--- config.mk ---
export PLATFORM = ihp-sg13g2
export DESIGN_NAME = muladd
export DESIGN_NICKNAME = d
export VERILOG_FILES = /design/src/rtl/muladd.sv
export SDC_FILE = /design/constraint.sdc
export NUM_CORES = 1
export LEC_CHECK = 0
export ABC_AREA = 1
export BUFFER_PORTS_ARGS = -buffer_cell sg13g2_buf_2
export CAP_MARGIN = 10
export CORE_MARGIN = 17
export CORE_UTILIZATION = 34
export CTS_CLUSTER_DIAMETER = 80
export DETAILED_ROUTE_END_ITERATION = 10
export HOLD_SLACK_MARGIN = 0.03
export SYNTH_ARGS = -nofsm -noshare
export SYNTH_HDL_FRONTEND = slang
export SYNTH_SLANG_ARGS = --single-unit
--- constraint.sdc ---
create_clock -name clk -period 1.7 [get_ports clk]
set_input_delay 0.085 -clock clk [delete_from_list [all_inputs] [get_ports clk]]
set_output_delay 0.085 -clock clk [all_outputs]
set_load 0.1 [all_outputs]
--- src/rtl/muladd.sv ---
// muladd: iterative shift-and-add multiply-accumulate, res = a*b + c.
// Unsigned WIDTH-bit operands; any result that does not fit in WIDTH bits
// is reported through error instead of res. Handshake matches the divider:
// a rising edge on go starts an operation, ready/error report its outcome.
module muladd #(
    parameter int WIDTH_LOG = 4,
    localparam int WIDTH = 1 << WIDTH_LOG
) (
    input  logic             clk,
    input  logic             rst,
    input  logic             go,
    input  logic [WIDTH-1:0] a,
    input  logic [WIDTH-1:0] b,
    input  logic [WIDTH-1:0] c,
    output logic             ready,
    output logic             error,
    output logic [WIDTH-1:0] res
);

    localparam logic [1:0] ST_READY    = 2'd0;
    localparam logic [1:0] ST_MULTIPLY = 2'd1;
    localparam logic [1:0] ST_ERROR    = 2'd2;

    logic [1:0]       state;
    logic [1:0]       state_n;
    logic             go_prev;
    logic             start;

    logic [WIDTH:0]   acc;
    logic [WIDTH:0]   acc_n;
    logic [WIDTH:0]   sum;
    logic [WIDTH-1:0] areg;
    logic [WIDTH-1:0] areg_n;
    logic [WIDTH-1:0] breg;
    logic [WIDTH-1:0] breg_n;
    logic             a_ovf;
    logic             a_ovf_n;

    assign start = go && !go_prev;
    assign sum   = acc + {1'b0, areg};
    assign res   = acc[WIDTH-1:0];

    // Next-state and datapath update: a start edge always wins, otherwise
    // one multiplier bit is consumed per cycle while multiplying. a_ovf
    // remembers that a set bit has been shifted out of areg, so any later
    // set multiplier bit means the product no longer fits.
    always_comb begin
        state_n = state;
        acc_n   = acc;
        areg_n  = areg;
        breg_n  = breg;
        a_ovf_n = a_ovf;
        if (start) begin
            acc_n   = {1'b0, c};
            areg_n  = a;
            breg_n  = b;
            a_ovf_n = 1'b0;
            state_n = (b != '0) ? ST_MULTIPLY : ST_READY;
        end else if (state == ST_MULTIPLY) begin
            if (breg[0] && a_ovf) begin
                state_n = ST_ERROR;
            end else begin
                if (breg[0]) begin
                    acc_n = sum;
                    if (sum[WIDTH]) begin
                        state_n = ST_ERROR;
                    end
                end
                a_ovf_n = a_ovf | areg[WIDTH-1];
                areg_n  = areg << 1;
                breg_n  = breg >> 1;
                if (breg_n == '0 && state_n != ST_ERROR) begin
                    state_n = ST_READY;
                end
            end
        end
    end

    // Control state and registered status flags, derived from the next state.
    always_ff @(posedge clk) begin
        if (rst) begin
            state   <= ST_READY;
            go_prev <= 1'b0;
            a_ovf   <= 1'b0;
            ready   <= 1'b1;
            error   <= 1'b0;
        end else begin
            state   <= state_n;
            go_prev <= go;
            a_ovf   <= a_ovf_n;
            ready   <= (state_n == ST_READY) || (state_n == ST_ERROR);
            error   <= (state_n == ST_ERROR);
        end
    end

    // Operand and accumulator registers carry no reset; their contents only
    // matter after a start edge has loaded them.
    always_ff @(posedge clk) begin
        acc  <= acc_n;
        areg <= areg_n;
        breg <= breg_n;
    end

endmodule
==> results.toml, run 1 <==
[pwr]
power.density_mw_per_mm2 = 576
leakagePower_nw = 591
power.internal_mw = 3.06
p_sw_share_pct = 34.3
clock_power_share_pct = 11.5
pwr-share-comb_pct = 40.6
share_seq_of_total_power_pct = 47.9
peakVddDrop_uv = 10500
power_switching_mw = 1.60

[setup_path]
cp-start-kind = "register"
worstSetupPathType = "reg -> reg"
r2r_cells = 25
critPathArrivalTime_ns = 2.23
end_kind = "register"
required_ns = 1.81
worstPathMaxFanout = 3

[final_layout]
fin_util_pct = 47.7
fillCellCount = 1049
stdcell_count = 686
drive_gt1_share_pct = 16.0
syn_to_final_growth_pct = 36.0
num_antenna_cells = 0
fin_area_sq_mm = 0.00809
nets = 732

[worst_hold_path]
worstHoldPathType = "in -> reg"
hold-path-cell-count = 3

[global_routing]
grt_pass1_vias = 3680
grtUsageTotal_pct = 6.93
antenna_found_initial = 0
grt_pass1_wl_um = 22300
gr-total-overflow = 0
grt_max_degree = 9

[sta]
hold_slack_ns = 0.0524
period_needed_ns = 2.11
fmax_mhz = 473
slew-limit-headroom_pct = 89.8
worstMarginPinSlew_ns = 0.256
finalHoldViolations = 0
rsz0062_at_grt = "true"
setup_ws_ns = -0.413
setup_viol = 12
fin_crit_sh_pct = 124
skew_ns = 0.00749
slew_viol_final = 0
drv_fanout = 0

[run_status]
status = "complete, but fails checks"
violations = "setup timing"

[detailed_routing]
ant_nets = 0
drt_wl_total_um = 13900
wl_per_cell_um = 20.2
via_count = 3509
dr.pass1.iters = 4
drtIter0Drc = 240
drc = 0
routed_via_density = 5.12

[cts]
worstSkewPairLatency_ns = 0.24
numCtsBuffers = 9
cts_root_buffer = "buf_4"
clock_path_buffers = 2
htree_levels = 3
cts_tree = "done"
clk_pin_slew_ns = 0.06
clock_sinks = 55

[floorplanning]
start_util_pct = 35.1
rows = 34
die_y_um = 166
die_area_sq_mm = 0.0277
taps = 0
core_sq_mm = 0.0170
die-width_um = 166
ios = 69

[placement]
hpwl_um = 9950
place_area_sq_mm = 0.00715
port_buffers = 68
gp_congestion = 0.502
place_inst = 595

[synthesis]
synth-seq-cells = 55
yosys_warnings = 1
syn_area_per_cell_sq_um = 13.3
postSynthCellCount = 448
yosysSeqAreaShare_pct = 45.3
syn-cell-area_sq_mm = 0.00595
ys_types = 25

[flow_run]
maxCapViolations = 0
## cells by family (layout without fill, tap and decap cells)
family	count (synthesis)	in the layout	synth area share (%)
AO/OA/AOI/OAI	96	96	15.9
buffers and inverters	95	279	9.79
flip-flops	55	55	45.3
AND/OR/NAND/NOR	191	191	26.5
XOR/XNOR	10	10	2.44
other	1	55	0.122
## cells in the final DEF, fill, tap and decap left out, types with 7 or more instances in the layout
master	netlist	routed
tiehi	1	55
a21oi_1	16	15
a22oi_1	19	19
buf_2	2	78
nand2_1	86	85
o21ai_1	53	53
dfrbpq_1	55	51
buf_1	32	111
nand3_1	24	24
nor2_1	36	35
dlygate4sd3_1	0	17
nand3b_1	7	7
inv_1	61	62
nand2_2	11	12
buf_4	0	9
nand2b_1	11	11
## Yosys cell counts
cell | count | area (sq um)
inv_1 | 61 | 332
buf_2 | 2 | 18.1
a22oi_1 | 19 | 206
xnor2_1 | 6 | 87.1
nand4_1 | 5 | 54.4
a221oi_1 | 4 | 58.1
nand2b_1 | 11 | 99.8
o21ai_1 | 53 | 481
a21oi_1 | 16 | 145
and3_1 | 1 | 12.7
buf_1 | 32 | 232
nor4_1 | 4 | 43.5
nand2_1 | 86 | 624
dfrbpq_1 | 55 | 2690
nor3_1 | 4 | 36.3
nand3_1 | 24 | 218
xor2_1 | 4 | 58.1
nor2_1 | 36 | 261
nor2b_1 | 1 | 9.07
a21oi_2 | 2 | 29.0
and2_1 | 1 | 9.07
nand3b_1 | 7 | 88.9
a21o_1 | 2 | 25.4
nand2_2 | 11 | 120
tiehi | 1 | 7.26
## final timing paths
path	endpoint	slack, ns	from
worst max-delay path	acc[3]	-0.41	areg[1]
worst min-delay path	acc[10]	0.05	c[10]
worst max register to register	acc[3]	-0.41	areg[1]
worst min register to register	a_ovf	0.32	a_ovf
## worst max-delay path, cell delays in order, from the launching register on
cell	delay, ns
dfrbpq_2	0.21
nor2_2	0.07
o21ai_1	0.10
nand2_2	0.06
buf_1	0.09
buf_8	0.08
buf_1	0.06
buf_1	0.06
buf_1	0.06
buf_1	0.07
buf_1	0.08
buf_1	0.07
buf_1	0.07
buf_1	0.07
buf_1	0.07
buf_1	0.07
buf_1	0.07
buf_1	0.07
buf_1	0.06
buf_1	0.07
buf_1	0.07
buf_1	0.07
buf_1	0.08
nand2_2	0.05
xor2_1	0.10
o21ai_1	0.08
## state kept, by name (all words and copies together) (netlist names)
signal and cells:
ready 1, breg 16, error 1, acc 17
state 2, a_ovf 1, areg 16, go_prev 1
## area by class of cell
| class | instances | area [sq um] | area share [%] |
|---|---|---|---|
| Sequential cell | 55 | 2700 | 33.4 |
| Multi-Input combinational cell | 297 | 2690 | 33.2 |
| Timing Repair Buffer | 202 | 1790 | 22.2 |
| Tie cell | 55 | 399 | 4.93 |
| Inverter | 61 | 332 | 4.10 |
| Clock buffer | 15 | 174 | 2.15 |
| Clock inverter | 1 | 5.44 | 0.0672 |
## metrics by stage
step | setup WS [ns] | TNS [ns] | total power, mW
6_report | -0.413 | -3.38 | 4.66
5_1_grt | -0.623 | -5.87 | 4.95
4_1_cts | -0.295 | -2.84 | 4.59
3_5_place_dp | -0.324 | -1.86 | 3.83
3_3_place_gp | -0.248 | -1.32 | 3.79
2_1_floorplan | -0.172 | -0.680 | 3.43
## metal layers
| layer | track usage [%] | wire (um) | vias up |
|---|---|---|---|
| Metal5 | 0 | 0 | - |
| Metal1 | - | - | 1903 |
| Metal4 | 0.936 | 711 | 0 |
| Metal2 | 17.1 | 7200 | 1508 |
| Metal3 | 10.6 | 5950 | 98 |
## power by group through the flow
stage	logic (mW)	clock network, mW	registers [mW]
global route	2.08	0.603	2.26
global placement	1.54	0	2.25
detailed placement	1.58	0	2.26
CTS	1.80	0.555	2.23
floorplan	1.19	0	2.24
finish	1.89	0.534	2.23
## repair_timing
item                                   in CTS  in global routing
gates cloned                                0                  0
endpoints found under the hold margin       9                  7
setup endpoints to repair                   9                 14
setup buffers                              76                  2
hold buffers                               10                  7
pin swaps                                   4                  5
gates resized for setup                     4                 13
Note: power is estimated with default switching activity, not from simulation.
==> inputs of run 2 (changes only) <==
ABC_AREA = default   (was 1)
==> run 2 against run 1 <==
Effect of this change: the flow still finishes with violations (setup timing); combinational power down 32%; utilization down 0.92 points; cell count shrank 4.1%; die area increased by 6.7%; via count rose by 1.1%; routed wire length increased by 0.89%; final area is 5.0% higher; non-clock buffer count shrank 23; clock power down 9.6%; first-iteration DRC count down 30%; maximum frequency rose by 21%; largest cell class is now multi-input combinational cells; largest power group unchanged.
==> results.toml, run 2 <==
[run_status]
status = "complete, but fails checks"
violations = "setup timing"

[final_layout]
fin_area_sq_mm = 0.00850
drive_gt1_share_pct = 17.5
fillCellCount = 1107
regMostFlops = "acc"
nets = 710
multi_input_area_sq_mm = 0.00334
largest_reg_flops = 17
top_regs = "acc x17, areg x16, breg x16"
final-seq-area_sq_mm = 0.00271
syn_to_final_growth_pct = 31.6
layout.cells.most_common_list = "buf_2, nand2_1, buf_1"
mostFrequentLayoutCell = "buf_2"
num_antenna_cells = 0

[synthesis]
yosys_warnings = 1
synth_common_cells = "nand2_1, dfrbpq_1, a21oi_1"
synth-seq-cells = 55
ys_types = 34
yosysTopAreaCellShare_pct = 41.7
synthFlopType = "dfrbpq_1"
postSynthCellCount = 464
synth.most_common_cell = "nand2_1"
synth.largest_area_cell = "dfrbpq_1"
syn-cell-area_sq_mm = 0.00646
synth.area.top_cells = "dfrbpq_1, a21oi_1, nand2_1"
yosysSeqAreaShare_pct = 41.7
syn_area_per_cell_sq_um = 13.9

[sta]
fmax_mhz = 574
setup_viol = 3
worstMarginPinSlew_ns = 0.335
slew_viol_final = 0
finalHoldViolations = 0
slew-limit-headroom_pct = 86.7
fin_crit_sh_pct = 102
skew_ns = 0.0110
drv_fanout = 0
rsz0062_at_grt = "true"
setup_ws_ns = -0.0412
period_needed_ns = 1.74

[pwr]
power.density_mw_per_mm2 = 457
leakagePower_nw = 648
p_sw_share_pct = 30.9
peakVddDrop_uv = 10500
pwr-share-comb_pct = 32.9
share_seq_of_total_power_pct = 54.7
clock_power_share_pct = 12.4
power.internal_mw = 2.69
power_switching_mw = 1.20

[floorplanning]
die_y_um = 172
taps = 0
rows = 35
die_area_sq_mm = 0.0295
ios = 69
die-width_um = 172
core_sq_mm = 0.0182
start_util_pct = 35.6

[detailed_routing]
routed-wl-metal3_um = 5610
wl_metal4_um = 366
ant_nets = 0
routed_via_density = 5.39
via_count = 3549
drtIter0Drc = 169
drt_wl_total_um = 14000
wl_per_cell_um = 21.2
metal2_length_um = 8000
dr.pass1.iters = 4
drc = 0

[cts]
cts_root_buffer = "buf_4"
clock_path_buffers = 2
worstSkewPairLatency_ns = 0.24
clk_pin_slew_ns = 0.05
numCtsBuffers = 9
htree_levels = 3
clock_sinks = 55
cts_tree = "done"

[placement]
gp_congestion = 0.521
place_ws_ns = -0.0530
place_area_sq_mm = 0.00742
hpwl_um = 10700
port_buffers = 68

[setup_path]
worstSetupPathType = "reg -> reg"
critPathArrivalTime_ns = 1.86
end_kind = "register"
cp-start-kind = "register"
reg2reg_slack_ns = -0.04
worstPathMaxFanout = 5
required_ns = 1.82

[global_routing]
antenna_found_initial = 0
grt_max_degree = 9
grtUsageTotal_pct = 6.49
grt_pass1_vias = 3615
gr-total-overflow = 0
grt_pass1_wl_um = 22100

[flow_run]
maxCapViolations = 0

[worst_hold_path]
worstHoldPathType = "in -> reg"
run 2: kinds of logic (layout without fill, tap and decap cells):
kind of cell | after synthesis | count (layout) | share of synthesized area (%)
AOI/OAI and AO/OA | 117 | 117 | 17.3
and+or+nand+nor | 207 | 207 | 27.9
buffers and inverters | 62 | 202 | 8.04
DFF | 55 | 55 | 41.7
xor gates and xnor gates | 22 | 22 | 4.95
other | 1 | 55 | 0.112
run 2: critical path, cell delays in order, from the launching register on:
cell and delay (ns):
dfrbpq_2 0.20, a22oi_1 0.12, nor4_2 0.06, o21ai_1 0.12
nand3_1 0.11, a221oi_1 0.18, buf_2 0.13, or3_2 0.09
nand4_1 0.20, and3_1 0.15, or2_2 0.14, a21o_1 0.11
run 2: power groups by stage:
stage / Combinational [mW] / Clock, mW / Sequential [mW]
after floorplan: 0.945 / 0 / 2.10
after global placement: 1.12 / 0 / 2.13
after detailed placement: 1.14 / 0 / 2.14
after CTS: 1.24 / 0.498 / 2.12
after global routing: 1.40 / 0.540 / 2.15
final: 1.28 / 0.483 / 2.13
run 2: area by class of cell:
type / count / area share [%]
clock buffer: 9 / 1.54
clock inverter: 1 / 0.0640
inverter: 13 / 0.854
multi-input combinational: 346 / 39.3
sequential: 55 / 31.9
tie: 55 / 4.70
timing repair buffer: 179 / 21.6
run 2: worst paths after layout:
| kind | cells after the start | end | startpoint |
|---|---|---|---|
| min | 3 | acc[3] | c[3] |
| max reg2reg | 11 | ready | acc[1] |
| max | 11 | ready | acc[1] |
| min reg2reg | 2 | a_ovf | a_ovf |
run 2: per-layer routing:
layer / global-route usage (%) / part of all wire [%] / up-vias
Metal1: - / - / 1937
Metal2: 16.9 / 57 / 1539
Metal3: 9.70 / 40 / 73
Metal4: 0.139 / 2.6 / 0
Metal5: 0 / 0 / -
run 2: stage by stage:
stage / setup TNS (ns) / cells / util, % / power, mW / hold WS (ns)
after floorplan: 0 / 518 / - / 3.04 / 0.138
after global placement: 0 / 591 / 40.9 / 3.25 / 0.232
after detailed placement: -0.138 / 591 / 40.9 / 3.28 / 0.238
after CTS: -0.0412 / 652 / 46.2 / 3.86 / 0.0329
after global routing: -1.07 / 658 / 46.8 / 4.09 / 0.0342
final: -0.0826 / 658 / 46.8 / 3.89 / 0.0470
run 2: timing repair:
item                       in CTS  in global routing
cloned                          0                  0
gates resized for setup        13                 14
pin swaps                       8                 24
setup endpoints to repair       6                 11
hold endpoints to repair       46                  0
hold buffers                   45                  0
setup buffers                   6                  8
==> inputs of run 3 (changes only) <==
SETUP_SLACK_MARGIN = 0.3   (was default)
==> run 3 against run 2 <==
Effect of this change: the flow still finishes with violations (setup timing); clock skew shrank 0.0011 ns; count of clock-buffer cells in the layout is the same; global-route usage grew 0.11 points; combinational power grew 4%; die area is the same; cell count grew 2.0%; worst hold slack gained 0.021 ns; maximum frequency shrank 2.0%; non-clock buffer count grew 13; critical path type unchanged.
==> results.toml, run 3 (same netlist as run 2, synthesis figures left out) <==
[run_status]
status = "complete, but fails checks"
violations = "setup timing"

[global_routing]
grt_pass1_wl_um = 22500
grtUsageTotal_pct = 6.60
grt_max_degree = 9
gr-total-overflow = 0
grt_pass1_vias = 3671
antenna_found_initial = 0

[final_layout]
top_regs = "acc x17, areg x16, breg x16"
mostFrequentLayoutCell = "buf_2"
fin_util_pct = 47.6
regMostFlops = "acc"
stdcell_count = 671
syn_to_final_growth_pct = 33.9
largest_reg_flops = 17
fin_area_sq_mm = 0.00865
layout.cells.most_common_list = "buf_2, buf_1, nand2_1"
num_antenna_cells = 0
drive_gt1_share_pct = 18.5
nets = 723

[detailed_routing]
via_count = 3572
drt_wl_total_um = 14100
drtIter0Drc = 152
ant_nets = 0
wl_per_cell_um = 21.0
wl_metal4_um = 447
dr.pass1.iters = 4
routed-wl-metal3_um = 5580
drc = 0
metal2_length_um = 8090
routed_via_density = 5.32

[cts]
htree_levels = 3
worstSkewPairLatency_ns = 0.24
cts_root_buffer = "buf_4"
cts_tree = "done"
clock_path_buffers = 2
numCtsBuffers = 9
clock_sinks = 55
clk_pin_slew_ns = 0.05

[placement]
gp_congestion = 0.519
place_area_sq_mm = 0.00743
hpwl_um = 10400
place_inst = 591
port_buffers = 68

[sta]
slew-limit-headroom_pct = 90.3
fmax_mhz = 563
skew_ns = 0.00990
finalHoldViolations = 0
setup_ws_ns = -0.0774
slew_viol_final = 0
setup_viol = 9
drv_fanout = 0
period_needed_ns = 1.78
fin_crit_sh_pct = 105
rsz0062_at_grt = "true"
worstMarginPinSlew_ns = 0.244

[setup_path]
worstPathMaxFanout = 5
crit_top_cell = "nand3_1"
end_kind = "register"
required_ns = 1.82
worstSetupPathType = "reg -> reg"
cp-start-kind = "register"
cpMaxStageDelayCell = "dfrbpq_2"
reg2reg_slack_ns = -0.08
crit_chain = "a22oi_1 > nor4_2 > o21ai_1 > nand3_1 > a221oi_1 > buf_2 > or4_2 > nand3_1 > buf_4 > buf_1 > nor2_2 > nor3_1 > or4_1"
critPathArrivalTime_ns = 1.90
critical_path.max_stage_delay_ns = 0.20

[floorplanning]
die_y_um = 172
die_area_sq_mm = 0.0295
start_util_pct = 35.6
ios = 69
die-width_um = 172
taps = 0
core_sq_mm = 0.0182
rows = 35

[pwr]
power.density_mw_per_mm2 = 456
clock_power_share_pct = 12.2
share_seq_of_total_power_pct = 54.0
fin_total_pwr_mw = 3.94
leakagePower_nw = 638
p_sw_share_pct = 30.7
peakVddDrop_uv = 5160
power.internal_mw = 2.73
pwr-share-comb_pct = 33.8
power_switching_mw = 1.21

[worst_hold_path]
worstHoldPathType = "in -> reg"

[flow_run]
maxCapViolations = 0
[run 3: cell types whose count changed in the layout (fill, tap and decap cells not counted), sizes merged]
cell         previous run  this run
dlygate4sd3            45        49
buf                   143       152
[run 3: worst max-delay path: cells and delay by family, from the launching register on]
kind / cells / cell delay (ns)
AND/OR/NAND/NOR: 7 / 0.69
AO/OA/AOI/OAI: 3 / 0.47
buffers and inverters: 3 / 0.30
flip-flops: 1 / 0.20
[run 3: layout make-up]
type | count | area (sq um)
multi-input combinational | 346 | 3340
timing repair buffer | 192 | 1990
fill | 1108 | 9520
inverter | 13 | 72.6
tie | 55 | 399
clock buffer | 9 | 131
clock inverter | 1 | 5.44
sequential | 55 | 2710
[run 3: metrics by stage]
step	hold WS [ns]	setup TNS, ns	setup slack, ns
final	0.0676	-0.403	-0.0774
after global routing	0.0378	-2.04	-0.223
after CTS	0.0471	-0.111	-0.0377
after detailed placement	0.237	-0.123	-0.0406
after global placement	0.235	-0.00560	-0.00560
after floorplan	0.138	0	0.00540
[run 3: worst paths after layout]
kind | startpoint | endpoint | cells past startpoint
worst max register to register | areg[1] | acc[13] | 13
worst min register to register | breg[15] | breg[15] | 2
worst max-delay path | areg[1] | acc[13] | 13
worst min-delay path | c[15] | acc[15] | 3
[run 3: per-layer routing]
metal | share of wire [%] | GRT usage, % | up-vias
Metal1 | - | - | 1966
Metal2 | 57 | 17.6 | 1530
Metal3 | 40 | 9.64 | 76
Metal4 | 3.2 | 0 | 0
Metal5 | 0 | 0 | -
[run 3: repair_timing]
action | 4_1_cts | 5_1_grt
cloned | 0 | 0
pin swaps | 16 | 23
setup endpoints to repair | 12 | 32
resized for setup | 10 | 23
hold buffers | 49 | 0
setup buffers | 12 | 9
endpoints found under the hold margin | 49 | 0
[run 3: power by group through the flow]
stage / Sequential [mW] / Clock (mW) / Combinational (mW)
4_1_cts: 2.12 / 0.512 / 1.28
6_report: 2.13 / 0.481 / 1.33
3_5_place_dp: 2.14 / 0 / 1.15
2_1_floorplan: 2.10 / 0 / 0.949
5_1_grt: 2.15 / 0.554 / 1.46
3_3_place_gp: 2.13 / 0 / 1.13
